**src/rtl/led_ctrl_pkg.sv**
```systemverilog
// rtl/led_ctrl_pkg.sv - shared encodings and helpers for the LED mode scheduler
// Contents: mode encoding, speed limit, initial FLOW/BLINK patterns, mode-advance order.
package led_ctrl_pkg;

    typedef enum logic [1:0] {
        MODE_OFF    = 2'd0,
        MODE_MANUAL = 2'd1,
        MODE_FLOW   = 2'd2,
        MODE_BLINK  = 2'd3
    } mode_e;

    localparam logic [1:0] SPEED_MAX  = 2'd3;
    localparam logic [3:0] FLOW_INIT  = 4'b0001;
    localparam logic [3:0] BLINK_INIT = 4'b1111;

    // Advance order: MANUAL -> FLOW -> BLINK -> OFF -> MANUAL
    function automatic mode_e next_mode(input mode_e m);
        case (m)
            MODE_MANUAL: return MODE_FLOW;
            MODE_FLOW:   return MODE_BLINK;
            MODE_BLINK:  return MODE_OFF;
            default:     return MODE_MANUAL;
        endcase
    endfunction

endpackage

```
**src/rtl/led_step_timer.sv**
```systemverilog
// rtl/led_step_timer.sv - programmable step timer, period TICK_BASE >> speed
// Ports:
//   clk, rstn  clock, asynchronous active-low reset
//   run        count enable; when low the count holds
//   clr        synchronous clear, wins over run
//   speed      0 slowest .. 3 fastest
//   step       one-cycle pulse while the count sits at its last value and run is high
module led_step_timer
    import led_ctrl_pkg::*;
#(
    parameter int TICK_BASE = 50_000_000,
    parameter int CNT_W     = 26
) (
    input  logic       clk,
    input  logic       rstn,
    input  logic       run,
    input  logic       clr,
    input  logic [1:0] speed,
    output logic       step
);

    localparam logic [CNT_W-1:0] BASE = CNT_W'(TICK_BASE);

    logic [CNT_W-1:0] cnt_q;
    logic [CNT_W-1:0] last;

    assign last = (BASE >> speed) - CNT_W'(1);
    assign step = run && (cnt_q == last);

    always_ff @(posedge clk or negedge rstn) begin
        if (!rstn) begin
            cnt_q <= '0;
        end else if (clr) begin
            cnt_q <= '0;
        end else if (run) begin
            cnt_q <= step ? '0 : cnt_q + CNT_W'(1);
        end
    end

endmodule

```
**src/rtl/led_mode_sched.sv**
```systemverilog
// rtl/led_mode_sched.sv - LED mode/pattern scheduler driven by debounced key pulses
// Ports:
//   clk, rstn  clock, asynchronous active-low reset
//   key_pulse  [0] speed up / toggle bit0, [1] speed down / toggle bit1,
//              [2] pause / toggle bit2, [3] mode advance (overrides the rest)
//   led        registered LED drive, 1 = on
//   mode       0 OFF, 1 MANUAL, 2 FLOW, 3 BLINK
//   speed      0 slowest .. 3 fastest
//   paused     FLOW/BLINK stepping frozen
module led_mode_sched
    import led_ctrl_pkg::*;
#(
    parameter int TICK_BASE = 50_000_000,
    parameter int CNT_W     = 26
) (
    input  logic       clk,
    input  logic       rstn,
    input  logic [3:0] key_pulse,
    output logic [3:0] led,
    output logic [1:0] mode,
    output logic [1:0] speed,
    output logic       paused
);

    mode_e      mode_q, mode_nxt;
    logic [1:0] speed_nxt;
    logic       paused_nxt;
    logic [2:0] manual_q, manual_nxt;
    logic [3:0] pattern_q, pattern_nxt;
    logic [3:0] led_nxt;
    logic       stepping;
    logic       tmr_run;
    logic       tmr_clr;
    logic       step;

    assign mode     = mode_q;
    assign stepping = (mode_q == MODE_FLOW) || (mode_q == MODE_BLINK);
    assign tmr_run  = stepping && !paused;

    led_step_timer #(
        .TICK_BASE (TICK_BASE),
        .CNT_W     (CNT_W)
    ) u_timer (
        .clk   (clk),
        .rstn  (rstn),
        .run   (tmr_run),
        .clr   (tmr_clr),
        .speed (speed),
        .step  (step)
    );

    always_ff @(posedge clk or negedge rstn) begin
        if (!rstn) begin
            mode_q    <= MODE_MANUAL;
            speed     <= 2'd0;
            paused    <= 1'b0;
            manual_q  <= 3'b000;
            pattern_q <= 4'b0000;
            led       <= 4'b0000;
        end else begin
            mode_q    <= mode_nxt;
            speed     <= speed_nxt;
            paused    <= paused_nxt;
            manual_q  <= manual_nxt;
            pattern_q <= pattern_nxt;
            led       <= led_nxt;
        end
    end

    always_comb begin
        mode_nxt    = mode_q;
        speed_nxt   = speed;
        paused_nxt  = paused;
        manual_nxt  = manual_q;
        pattern_nxt = pattern_q;
        tmr_clr     = 1'b0;
        led_nxt     = 4'b0000;

        if (key_pulse[3]) begin
            // Mode change restarts the timer and reloads the pattern; a
            // coincident step is dropped because the pattern is overwritten.
            mode_nxt   = next_mode(mode_q);
            paused_nxt = 1'b0;
            tmr_clr    = 1'b1;
            case (mode_nxt)
                MODE_FLOW:  pattern_nxt = FLOW_INIT;
                MODE_BLINK: pattern_nxt = BLINK_INIT;
                default:    pattern_nxt = 4'b0000;
            endcase
        end else begin
            case (mode_q)
                MODE_MANUAL: begin
                    manual_nxt = manual_q ^ key_pulse[2:0];
                    tmr_clr    = 1'b1;
                end
                MODE_FLOW, MODE_BLINK: begin
                    // Saturated presses are no-ops and must not restart the count.
                    if (key_pulse[0] && !key_pulse[1] && speed != SPEED_MAX) begin
                        speed_nxt = speed + 2'd1;
                        tmr_clr   = 1'b1;
                    end else if (key_pulse[1] && !key_pulse[0] && speed != 2'd0) begin
                        speed_nxt = speed - 2'd1;
                        tmr_clr   = 1'b1;
                    end
                    if (key_pulse[2]) begin
                        paused_nxt = !paused;
                    end
                    if (step) begin
                        pattern_nxt = (mode_q == MODE_FLOW) ? {pattern_q[2:0], pattern_q[3]}
                                                            : ~pattern_q;
                    end
                end
                default: begin
                    tmr_clr = 1'b1;
                end
            endcase
        end

        // LED register follows the next state so key effects appear one edge later.
        case (mode_nxt)
            MODE_MANUAL:           led_nxt = {1'b0, manual_nxt};
            MODE_FLOW, MODE_BLINK: led_nxt = pattern_nxt;
            default:               led_nxt = 4'b0000;
        endcase
    end

endmodule
```
**config.mk**
```make
export PLATFORM = ihp-sg13g2
export DESIGN_NAME = led_mode_sched
export DESIGN_NICKNAME = d
export VERILOG_FILES = /design/src/rtl/led_ctrl_pkg.sv /design/src/rtl/led_step_timer.sv /design/src/rtl/led_mode_sched.sv
export SDC_FILE = /design/constraint.sdc
export NUM_CORES = 1
export LEC_CHECK = 0
export BUFFER_PORTS_ARGS = -buffer_cell sg13g2_buf_4
export CAP_MARGIN = 40
export CORE_UTILIZATION = 55
export CTS_CLUSTER_SIZE = 5
export DETAILED_ROUTE_END_ITERATION = 8
export PLACE_DENSITY = 0.87
export SLEW_MARGIN = 20
export SYNTH_ARGS = -nofsm -noshare
export SYNTH_HDL_FRONTEND = slang
export SYNTH_SLANG_ARGS = --single-unit
```
**constraint.sdc**
```tcl
create_clock -name clk -period 1.7 [get_ports clk]
set_clock_uncertainty 0.1 [all_clocks]
set_input_delay 0 -clock clk [delete_from_list [all_inputs] [get_ports clk]]
set_output_delay 0 -clock clk [all_outputs]
set_load 0.02 [all_outputs]
```
; Yosys cells after proc, flatten, opt, wreduce, memory -nomap -nowiden
; Index checks and enable logic that the tools add are counted.
[totals]
register_bits = 42
inputBits = 6
output_inout_bits = 9
wordCells = 67
[op_classes]
addsub = 4
n_eq_ne = 10
shift = 1
n_mux = 23
n_bitwise = 3
reduce_logical = 19
[op_table]
columns = cell, n
row1 = $mux 26, 3
row2 = $add 26x1->26 const B, 1
row3 = $eq 26x26->1, 1
row4 = $shr 26x2->26 const A, 1
row5 = $sub 26x1->26 const B, 1
row6 = $mux 4, 4
row7 = $pmux 4 s2, 2
row8 = $eq 2x2->1 const B, 6
row9 = $reduce_bool 2->1, 5
row10 = $mux 2, 4
row11 = $mux 1, 7
row12 = $logic_and 1x1->1, 6
row13 = $mux 3, 2
row14 = $pmux 2 s3, 1
row15 = $eq 2x1->1 const B, 2
row16 = $not 4->4, 1
row17 = $reduce_or 2->1, 2
row18 = $logic_not 1->1, 3
row19 = $reduce_and 3->1, 1
row20 = $xor 3x3->3, 1
row21 = $add 2x1->2 const B, 1
row22 = $ne 2x2->1 const B, 1
row23 = $reduce_and 2->1, 1
row24 = $sub 2x1->2 const B, 1
row25 = 2 further kinds, 2

; Depth between registers and ports, before layout
; Gate-level depths: netlist of the first run.
[depth]
depth_word = 8
ltp_mapped = 9
ltp_nobuf = 6

; By module
; From an unflattened synthesis of the first run, not the netlist that was laid out.
[hier_totals]
hier_cells = 310
hier_area_um2 = 4889.4
[modules_own_cells]
columns = module, n_inst, cells_per_inst, area_each_um2, seq_area_each_um2
row1 = led_step_timer, 1, 195, 3033.6, 1273.7
row2 = led_mode_sched, 1, 115, 1855.8, 783.8

; Worst setup path after synthesis of the first run
; Ideal clock, no wire load.
[synth_timing]
path_type = register to register
startpoint = register speed[1]
endpoint = register pattern_q[1]
setup_ns = 0.138
arrival_ns = 1.279
required_time_ns = 1.462
setup_slack_ns = 0.183
stages_incl_launch_ff = 8
path_buffers = 1
period_less_slack_ns = 1.517
path_cell_list = dfrbpq_1 > buf_8 > nor2b_1 > o21ai_1 > a221oi_1 > nand4_1 > or2_1 > a221oi_1
[synth_via]
elab_chain_cells = 7
[synth_rtl]
columns = element, line_no
row1 = from (decl), led_mode_sched.sv:21  ; output logic [1:0] speed,
row2 = from (signal assigned), led_mode_sched.sv:62  ; speed <= speed_nxt;
row3 = $shr 26x2->26, led_step_timer.sv:27  ; assign last = (BASE >> speed) - CNT_W'(1);
row4 = $sub 26x1->26, led_step_timer.sv:27
row5 = $eq 26x26->1, led_step_timer.sv:28  ; assign step = run && (cnt_q == last);
row6 = $logic_and 1x1->1, led_step_timer.sv:28
row7 = $mux 4, led_mode_sched.sv:108  ; if (step) begin
row8 = $mux 4, led_mode_sched.sv:91  ; case (mode_q)
row9 = $mux 4, led_mode_sched.sv:79  ; if (key_pulse[3]) begin
row10 = via pattern_nxt[1], led_mode_sched.sv:29  ; logic [3:0] pattern_q, pattern_nxt;
row11 = to (signal assigned), led_mode_sched.sv:65  ; pattern_q <= pattern_nxt;
row12 = to (decl), led_mode_sched.sv:29
; The timed path passes the listed nets, and every way through them passes these cells.
; A chain may end at the register's enable or synchronous reset.

; Worst setup path after layout of the first run
; Same ends and word-level chain as after synthesis.

==> results of run 1 <==
==> state kept, by name, indices dropped and copies added (netlist names) <==
signal         flops
paused             1
mode               2
speed              2
u_timer.cnt_q     26
led                4
pattern_q          4
manual_q           3
==> routing by layer <==
layer | vias to the layer above | routed length [um] | global-route usage, %
Metal2 | 1201 | 4770 | 21.2
Metal3 | 104 | 4200 | 12.5
Metal5 | - | 18 | 0
Metal4 | 5 | 541 | 0.488
Metal1 | 1294 | - | -
==> worst reg2reg max path: cells and delay by family (launching register included) <==
family          cells  stage delay (ps)
compound gates      3              450
simple gates        3              400
flops               1              280
buf+inv             2              270
==> cells in the final DEF (no fill, tap or decap), types with 10 or more instances in the layout <==
cell type,instances
sg13g2_nand3_1,18
sg13g2_nor2b_1,13
sg13g2_a21oi_1,16
sg13g2_nor3_1,12
sg13g2_and2_1,11
sg13g2_nand2b_1,10
sg13g2_buf_1,29
sg13g2_dfrbpq_1,42
sg13g2_xor2_1,12
sg13g2_nand4_1,13
sg13g2_o21ai_1,18
sg13g2_nand2_1,37
sg13g2_nor2_1,40
sg13g2_inv_1,21
sg13g2_buf_4,24
sg13g2_xnor2_1,11
==> what timing repair did <==
action | CTS | global route
hold buffers | 6 | 0
endpoints found under the hold margin | 12 | 0
gates resized for setup | 0 | 4
setup buffers | 2 | 0
pin swaps | 1 | 0
endpoints found under the setup margin | 1 | 8
==> power by group <==
part | switching, uW | internal [uW]
Combinational | 361 | 254
Clock | 243 | 205
Sequential | 96.7 | 1530
Total | 700 | 1990
==> kinds of logic (layout without fill, tap and decap cells) <==
family                    Yosys count  after routing
and+or+nand+nor                   185            185
AOI/OAI and AO/OA                  52             52
DFF                                42             42
buffers and inverters              29             85
xor gates and xnor gates           23             23
muxes                               1              1
==> stage by stage <==
stage,hold slack [ps],instance area [um2],cells,power [uW]
final,206,5440,388,2690
after global routing,225,5440,388,2810
after CTS,203,5430,388,2690
after detailed placement,53.3,5140,365,2230
after global placement,57.7,5140,365,2210
after floorplan,-2.99,4850,332,2000
==> layout make-up <==
class / instances / area (um2)
Clock inverter: 6 / 32.7
Timing Repair Buffer: 55 / 572
Clock buffer: 9 / 131
Multi-Input combinational cell: 261 / 2570
Fill cell: 434 / 3050
Sequential cell: 42 / 2060
Inverter: 15 / 81.6
==> worst paths after layout <==
kind	cells after the start	from	slack, ps	endpoint
min reg2reg	1	manual_q[0]$_DFF_PN0_	210	manual_q[0]$_DFF_PN0_
max in group asynchronous	4	rstn	780	u_timer.cnt_q[23]$_DFFE_PN0P_
min in group asynchronous	2	rstn	260	pattern_q[0]$_DFF_PN0_
min	1	manual_q[0]$_DFF_PN0_	210	manual_q[0]$_DFF_PN0_
max reg2reg	8	speed[1]$_DFFE_PN0P_	80	pattern_q[1]$_DFF_PN0_
max	8	speed[1]$_DFFE_PN0P_	80	pattern_q[1]$_DFF_PN0_
==> impl_summary.md, run 1 <==
Route
The number of iterations in the first detailed-routing pass is 4. The count of nets left with antenna violations once routing finished came out at 0. The violation count after the first detailed-route iteration is 217.

In the routed layout, each cell is associated on average with a via count of 6.71. After detailed routing, the average wire length per cell comes to 24.6 um. The routed layout has 2604 vias. After detailed routing, the number of remaining DRC violations is 0. The detailed-route wire length is 9530 um.

STA
The post-route fraction of the period consumed by the critical path is 95.5%. The max-slew violation count came to 0. The max-fanout violation count was 0. The summed negative setup slack over all endpoints is 0 ps. The least setup slack across all paths after layout is 76.8 ps. The setup-violating endpoint count in the final report is 0. Setup repair after global routing left no endpoint under its margin. Derived from the worst setup path, the maximum achievable clock frequency is 0.616 GHz. The final number of hold-violating endpoints is 0. Measured against its own limit, the worst slew margin works out to 89.2%. At the pin with the least slew margin, the transition time is 272 ps. The time the final worst path needs with I/O delays and setup is 1620 ps.

Die
The number of tapcells is 0. The overall die area is 16600 um2. The core region is 8490 um2.

15 I/O pins were placed. The y dimension of the die is 129 um. The initial core utilization is 57.2%. The die outline width is 129 um. The number of standard-cell rows in the floorplan is 24.

Power and ir drop
The largest vdd supply drop is 6.69 mV. In this run the power density over the cells is 495 nW/um2. In this run the static leakage power is 0.216 uW.

Global routing
The initial antenna violation count is 0. The overall track demand over capacity in global routing is 8.29%. The wire length of the first global-routing pass is 15400 um. Global routing finished with a remaining overflow of 0. The number of global-route vias before repair was 2512. The pin count of the biggest net entering global routing is 9.

Clock tree
TritonCTS built the clock tree. The deepest clock path buffer count is 2. In this run, CTS created clock tree buffers numbering 9. The H-tree depth is 3. Counting every sink on the clock net gives 42. The clock insertion delay at the later pin of the skew report is 240 ps. The post-CTS clock slew at the launch and capture registers of the worst setup and hold paths is 50 ps.

The buffer cell driving the clock tree root is sg13g2_buf_4.

Placed design
Routability-driven placement finished with a final weighted congestion of 0.515. During placement, the flow inserted port buffers numbering 14. Once detailed placement completed, the half-perimeter wirelength came to 6880 um. The minimum setup slack after placement is 2.21 ps.

Critical path
The type of destination of the critical path is a flop. The maximum fanout count along the critical path is 8. The standard cell with the maximum stage delay on the critical path is sg13g2_dfrbpq_1.

The largest single stage delay on the critical path is 280 ps. The data required time of the worst path is 1700 ps. The critical path data arrival time is 1620 ps. On the critical path the largest part of the delay comes from compound AO/OA/AOI/OAI gates.

Walking the worst path, the cells encountered are buf_1, nor2b_1, o21ai_1, a221oi_1, nand4_1, buf_1, or2_1, a221oi_1. The worst setup path is launched from a flop. The worst setup path is of the flop to flop kind. The critical path contains buffers and inverters numbering 2 combined.

Synth
The fraction of the mapped netlist area in compound gates is 11.2%. For this run, the number of Yosys warnings is 1. The number of nets produced by synthesis is 338. Of the post-synthesis cell area, the part taken by muxes is 0.411%. Counting instances in the post-synthesis netlist gives the leading cell types as 42 x sg13g2_dfrbpq_1, 40 x sg13g2_nor2_1, 37 x sg13g2_nand2_1. Summed over all instances, the cell type with the most area after synthesis is sg13g2_dfrbpq_1. The number of distinct standard cells referenced by the synthesized netlist is 33.

The largest family of logic cells by synthesized area is simple AND/OR/NAND/NOR gates. After synthesis, the cell types taking the most area are sg13g2_dfrbpq_1 42%, sg13g2_nor2_1 6.0%, sg13g2_nand2_1 5.5%, sg13g2_xor2_1 3.6%, sg13g2_nand3_1 3.4%. The mean instance size in the synthesized netlist is 14.6 um2. Counting flops and latches in the post-synthesis netlist gives 42. The top cell type by area accounts for 42.4% of the synthesized area. The area fraction in and, or, nand and nor cells after synthesis is 34.2%. The synthesized-area fraction occupied by xor and xnor cells is 6.88%. sg13g2_dfrbpq_1 is the most common cell in the netlist. Synthesis produced a netlist whose cell count is 332.

After synthesis, flip-flops and latches occupy 42.4% of the total area. The most instantiated flip-flop cell in the synthesis netlist is sg13g2_dfrbpq_1. The post-synthesis instance area is 4850 um2.

Finish
The number of antenna diodes in the final layout is 0. The number of nets in the layout is 390. Measured on the finished design, the core utilization comes to 64.1%. The layout-stage area growth over the synthesis result is 12.1%. The layout cell share with drive strength beyond 1 is 9.79%.

Job
The reported max-cap violation count is 0.

Worst hold path
The classification of the worst-slack hold path is flop to flop.

Status
The run finished with clean final reports.
Power figures use the tool's default switching activity.
==> run 2: changes to the inputs <==
Settings changed: CELL_PAD_IN_SITES_DETAIL_PLACEMENT set to 1, CELL_PAD_IN_SITES_GLOBAL_PLACEMENT set to 1, CORE_UTILIZATION 55 to 48, PLACE_DENSITY 0.87 to 0.93.
==> run 2 against run 1 <==
Maximum frequency rose by 1.0%; sequential share of layout area barely moved; largest cell class unchanged; via count fell by 2.7%; sequential cell count did not move; clock power barely moved; largest power group unchanged; hold slack barely moved; register-to-register slack improved by 20 ps; combinational power rose by 3%; cell area rose by 0.17%.
==> impl_summary.md, run 2 (synthesized netlist as in run 1, its figures left out) <==
Power and ir drop
The total leakage power is 0.253 uW (+17%). The largest vdd supply drop is 4.89 mV (-27%). The total power density per cell area is 498 nW/um2 (+0.58%).

Critical path
The critical path data arrival time came to 1590 ps (-30 ps). The depth of the most critical reg-to-reg path is 7 (-1). STA classifies the critical path startpoint as a flop. The type of destination of the critical path is a flop.

Tracing the worst setup path back leads to its startpoint at speed[0]$_DFFE_PN0P_. The maximum fanout count along the critical path is 7 (-1). The worst setup slack for register-to-register paths is 90 ps (+20 ps). The data required time of the worst path is 1680 ps (-20 ps). The kind of critical path is flop to flop. The source of the worst register-to-register timing path is speed[0]$_DFFE_PN0P_.

The critical path capture point is pattern_q[1]$_DFF_PN0_. The endpoint identified for the worst register-to-register timing path is pattern_q[1]$_DFF_PN0_.

STA
The worst hold-check slack is 206 ps (+0.183 ps). The relative slew slack is 86.9% (-2.3 points). The actual slew at the worst max-slew pin is 329 ps (+57.0 ps).

The final number of hold-violating endpoints is 0 (unchanged). The top achievable clock speed is 0.622 GHz (+1.0%). The post-route fraction of the period consumed by the critical path is 94.5% (-0.95 points). The setup-violating endpoint count in the final report is 0 (unchanged).

The time the final worst path needs with I/O delays and setup came to 1610 ps (-16.1 ps). The summed negative setup slack over all endpoints is 0 ps (unchanged). The max-fanout violation count came to 0 (unchanged).

Setup repair after global routing left no endpoint under its margin. The max-slew violation count is 0 (unchanged).

Global routing
The overflow left after global routing is 0 (unchanged). The wire length of the first global-routing pass is 16700 um (+8.8%). The overall track demand over capacity in global routing was 8.20% (-0.090 points). The pin count of the biggest net entering global routing came to 9 (unchanged). The number of global-route vias before repair is 2585 (+2.9%). The initial antenna violation count is 0 (unchanged).

Clock tree
The post-CTS clock slew at the launch and capture registers of the worst setup and hold paths is 50 ps (about the same). The clock insertion delay at the later pin of the skew report is 230 ps (about the same). The H-tree depth came to 3 (unchanged). The buffer cell driving the clock tree root is sg13g2_buf_4.

The CTS tree is built. The clock sink total is 42 (unchanged). The deepest clock path buffer count came to 2 (unchanged).

The total clock buffers created by CTS is 9 (unchanged).

Finish
The antenna cell count is 0 (unchanged). The library cell used most frequently in the layout, excluding fill and tap cells, is sg13g2_nor2_1. The final-layout fill cell count came to 694 (+60%). The flip-flop count of the largest register after layout was 26 (unchanged). The number of nets in the layout is 389 (-0.26%).

The post-route cell area is 5450 um2 (+0.17%). Relative to the synthesized area, the layout overhead comes to 12.3%. The layout cell share with drive strength beyond 1 is 10.6% (+0.80 points).

Leaving out fill and tap cells, the most frequent cells in the layout are 40 x sg13g2_nor2_1, 39 x sg13g2_dfrbpq_1, 37 x sg13g2_nand2_1. The register with the most flip-flops in the final layout is u_timer.cnt_q. The largest registers in the layout are u_timer.cnt_q: 26 flops, led: 4 flops, pattern_q: 4 flops.

Placed design
The final weighted congestion of routability-driven global placement is 0.506 (-1.8%). The port buffer count came to 14 (unchanged). The placement-stage cell area came to 5130 um2 (-0.25%).

The total half-perimeter wirelength after legalization and detailed placement came to 7620 um (+11%).

Route
The violation count after the first detailed-route iteration is 182 (-16%). The wire length per cell is 27.1 um (+10%). The via-per-instance ratio is 6.55 (-2.5%). The number of routed nets with antenna violations is 0 (unchanged). The overall via count from detail_route is 2533 (-2.7%). The number of iterations in the first detailed-routing pass is 4 (unchanged). The number of design rule violations left after detail routing is 0 (unchanged). The detailed-route wire length is 10500 um (+10%).

Die
The overall die area is 18400 um2 (+11%). The initial core utilization is 49.5% (-7.7 points). The number of tapcells is 0 (unchanged). The y dimension of the die is 136 um (+5.1%).

The number of standard-cell rows in the floorplan came to 26 (+8.3%). The placeable core region is 9810 um2 (+16%). The die outline width is 136 um (+5.1%). The I/O pin count is 15 (unchanged).

Worst hold path
The classification of the worst-slack hold path is flop to flop.

Job
The reported max-cap violation count was 0 (unchanged).

Status
The flow ran to the end, and the final reports show no timing, DRC or antenna violations.
-- run 2: changes by cell type in the layout (fill, tap and decap cells not counted) --
cell,delta
sg13g2_buf_2,-2
sg13g2_buf_4,+1
sg13g2_nor3_2,+1
sg13g2_dfrbpq_1,-3
sg13g2_dfrbpq_2,+3
sg13g2_nor3_1,-1
-- run 2: power breakdown --
part           internal, uW  switching [uW]
registers              1540            98.6
logic                   258             376
clock network           205             240
-- run 2: what timing repair did --
item	in CTS	in global routing
setup endpoints to repair	0	17
gates resized for setup	0	7
hold buffers	6	0
hold endpoints to repair	11	0
setup buffers	0	3
-- run 2: worst min-delay path by stage --
stage / from / to / cells past startpoint
final: manual_q[2]$_DFF_PN0_ / manual_q[2]$_DFF_PN0_ / 1
after global routing: manual_q[2]$_DFF_PN0_ / manual_q[2]$_DFF_PN0_ / 1
after CTS: manual_q[2]$_DFF_PN0_ / manual_q[2]$_DFF_PN0_ / 1
after detailed placement: key_pulse[3] / paused$_DFFE_PN0P_ / 2
after global placement: key_pulse[3] / paused$_DFFE_PN0P_ / 2
after floorplan: rstn / led[0]$_DFF_PN0_ / 0
-- run 2: routing by layer --
| layer | up-vias | routed length [um] | track usage, % |
|---|---|---|---|
| Metal4 | 3 | 347 | 0 |
| Metal5 | - | 17 | 0 |
| Metal1 | 1287 | - | - |
| Metal3 | 50 | 4600 | 12.6 |
| Metal2 | 1193 | 5510 | 21.1 |
-- run 2: metrics by stage --
step	util [%]	power [uW]	instances	setup WS (ps)
floorplan	-	2000	332	183
global placement	52.3	2220	363	146
detailed placement	52.3	2250	363	83.2
CTS	55.0	2710	384	57.2
global route	55.6	2850	387	11.6
finish	55.6	2710	387	93.0
-- run 2: layout make-up --
type	count	area, um2	area share, %
multi-input cells	261	2580	47.3
flip-flops and latches	42	2060	37.8
repair buffers	54	568	10.4
clock buffers	9	131	2.40
inverters	15	81.6	1.50
clock inverters	6	32.7	0.599
-- run 2: worst max-delay path: stages (launching register included) --
cell and delay (ps):
sg13g2_dfrbpq_2 240, sg13g2_nand2_2 110, sg13g2_or4_1 220, sg13g2_a221oi_1 220, sg13g2_nand4_1 180, sg13g2_buf_2 140
sg13g2_or2_1 110, sg13g2_a221oi_1 140
==> run 3: changes to the inputs <==
Settings changed: CORE_UTILIZATION 48 to 44, PLACE_DENSITY 0.93 to 0.9.
Clock period 1.7 ns to 1.4 ns, I/O delays scaled along.
==> run 3 against run 2 <==
The flow now finishes with violations (setup timing); count of clock-buffer cells in the layout is the same; utilization rose by 3.4 points; routed wire length rose by 38%; hold slack got worse by 2.7 ps; sequential power increased by 21%; cell area is 15% higher; setup slack worse by 280 ps; clock power up 26%; first-iteration DRC count grew 82%; combinational power increased by 49%.
==> impl_summary.md, run 3 (synthesized netlist as in run 1, its figures left out) <==
Clock tree
The clock insertion delay at the later pin of the skew report is 240 ps (about the same). The CTS tree is built. The root buffer cell chosen for the clock tree is sg13g2_buf_4. The post-CTS clock slew at the launch and capture registers of the worst setup and hold paths is 50 ps (about the same).

The total clock buffers created by CTS is 9 (unchanged). The clock sink total came to 42 (unchanged). The deepest clock path buffer count is 2 (unchanged). The H-tree depth is 3 (unchanged).

Placed design
The total half-perimeter wirelength after legalization and detailed placement came to 8970 um (+18%). The minimum setup slack after placement is -159 ps (-242 ps). The final weighted congestion of routability-driven global placement is 0.439 (-13%). The port buffer count is 14 (unchanged). The placement-stage cell area is 5600 um2 (+9.1%). The number of instances in the placed design is 409 (+13%).

STA
The final number of hold-violating endpoints was 0 (unchanged). The setup-violating endpoint count in the final report is 29 (+29). The time the final worst path needs with I/O delays and setup is 1590 ps (-19.2 ps). The actual slew at the worst max-slew pin was 303 ps (-25.4 ps). The relative slew slack is 87.9% (+1.0 points).

The summed negative setup slack over all endpoints is -4010 ps (-4010 ps). The max-fanout violation count is 0 (unchanged). The max-slew violation count is 0 (unchanged). The post-route fraction of the period consumed by the critical path is 113% (+19 points). Setup repair after global routing could not meet its margin everywhere. The least setup slack across all paths after layout is -188 ps (-281 ps). The top achievable clock speed is 0.630 GHz (+1.2%).

Finish
The largest registers in the layout are u_timer.cnt_q: 26 flops, led: 4 flops, pattern_q: 4 flops. The antenna cell count is 0 (unchanged). u_timer.cnt_q holds more flip-flops than any other register. The top cell types in the final layout, fill and taps aside, are 90 x sg13g2_buf_1, 36 x sg13g2_dfrbpq_1, 33 x sg13g2_nand2_1. The final-layout fill cell count is 771 (+11%). The flip-flop count of the largest register after layout is 26 (unchanged). The layout-stage area growth over the synthesis result is 29.7%. The library cell used most frequently in the layout, excluding fill and tap cells, is sg13g2_buf_1.

The number of nets in the layout is 465 (+20%). The number of standard cells in the final layout excluding fillers is 463 (+20%). The layout cell share with drive strength beyond 1 was 19.2% (+8.6 points). The post-route cell area came to 6300 um2 (+15%).

Power and ir drop
The largest vdd supply drop is 4.41 mV (-9.9%). The total leakage power is 0.250 uW (-1.2%). The total power density per cell area is 554 nW/um2 (+11%).

Critical path
The data required time of the worst path is 1380 ps (-300 ps). The critical path data arrival time is 1570 ps (-20 ps). The worst setup path is captured at a flop. STA classifies the critical path startpoint as a flop. The kind of critical path is flop to flop. The maximum fanout count along the critical path came to 7 (unchanged).

Die
The initial core utilization is 45.4% (-4.0 points). The placeable core region is 10700 um2 (+8.8%). The number of tapcells is 0 (unchanged). The I/O pin count was 15 (unchanged).

The y dimension of the die is 140 um (+3.3%). The die outline width is 140 um (+3.3%). The number of standard-cell rows in the floorplan is 27 (+3.8%).

The overall die area is 19600 um2 (+6.7%).

Status
The checks that failed: setup timing. The flow ran to the end, but the final reports show violations.

Route
The detailed-route wire length is 14400 um (+38%). The overall via count from detail_route is 3196 (+26%). The number of iterations in the first detailed-routing pass is 4 (unchanged). The wire length per cell is 31.1 um (+15%). The number of routed nets with antenna violations is 0 (unchanged). The via-per-instance ratio is 6.90 (+5.5%). The number of design rule violations left after detail routing is 0 (unchanged). The violation count after the first detailed-route iteration is 331 (+82%).

Job
The reported max-cap violation count is 0 (unchanged).

Worst hold path
The classification of the worst-slack hold path is flop to flop.

Global routing
The wire length of the first global-routing pass came to 19400 um (+16%). The overflow left after global routing is 0 (unchanged). The number of global-route vias before repair was 2909 (+13%).

The overall track demand over capacity in global routing came to 8.87% (+0.67 points). The pin count of the biggest net entering global routing was 9 (unchanged). The initial antenna violation count is 0 (unchanged).
-- run 3: timing repair --
item | CTS | global route
hold endpoints to repair | 12 | 0
resized for setup | 14 | 30
gates cloned | 0 | 0
pin swaps | 26 | 28
setup endpoints to repair | 28 | 32
setup buffers | 27 | 18
hold buffers | 5 | 0
-- run 3: per-stage QoR --
step                utilization [%]  power [uW]  hold WS (ps)
floorplan                         -        2470         -2.99
global placement               52.4        2790          92.7
detailed placement             52.4        2830           100
CTS                            56.6        3380           205
global route                   59.0        3650           212
finish                         59.0        3490           204
-- run 3: layout make-up --
| class | instances | area [um2] | share of cell area, % |
|---|---|---|---|
| Clock buffer | 9 | 131 | 2.07 |
| Clock inverter | 6 | 32.7 | 0.519 |
| Inverter | 15 | 81.6 | 1.30 |
| Multi-Input combinational cell | 261 | 2720 | 43.2 |
| Sequential cell | 42 | 2070 | 32.9 |
| Timing Repair Buffer | 130 | 1260 | 20.1 |
-- run 3: path summary, 6_finish.rpt --
check | start | to | slack, ps | cells after the start
max | speed[1]$_DFFE_PN0P_ | pattern_q[1]$_DFF_PN0_ | -190 | 8
max reg2reg | speed[1]$_DFFE_PN0P_ | pattern_q[1]$_DFF_PN0_ | -190 | 8
min in group asynchronous | rstn | u_timer.cnt_q[9]$_DFFE_PN0P_ | 250 | 2
min | manual_q[0]$_DFF_PN0_ | manual_q[0]$_DFF_PN0_ | 200 | 1
min reg2reg | manual_q[0]$_DFF_PN0_ | manual_q[0]$_DFF_PN0_ | 200 | 1
max in group asynchronous | rstn | u_timer.cnt_q[2]$_DFFE_PN0P_ | 500 | 4
-- run 3: where the power goes --
part	switching [uW]	internal, uW
Clock	310	250
Combinational	566	381
Sequential	116	1870
Total	991	2500
-- run 3: metal layers --
| layer | up-vias | GRT usage [%] | wire length, um |
|---|---|---|---|
| Metal3 | 190 | 12.5 | 5480 |
| Metal2 | 1563 | 23.9 | 7560 |
| Metal4 | 0 | 0.547 | 1370 |
| Metal5 | - | 0 | 0 |
| Metal1 | 1443 | - | - |
-- run 3: critical path, cell delays in order (launching register included) --
cell and delay [ps]:
sg13g2_dfrbpq_2 230, sg13g2_buf_2 110, sg13g2_nand2b_1 90, sg13g2_and2_1 100
sg13g2_a221oi_1 250, sg13g2_nand4_1 170, sg13g2_buf_4 120, sg13g2_or2_1 120
sg13g2_a221oi_1 150
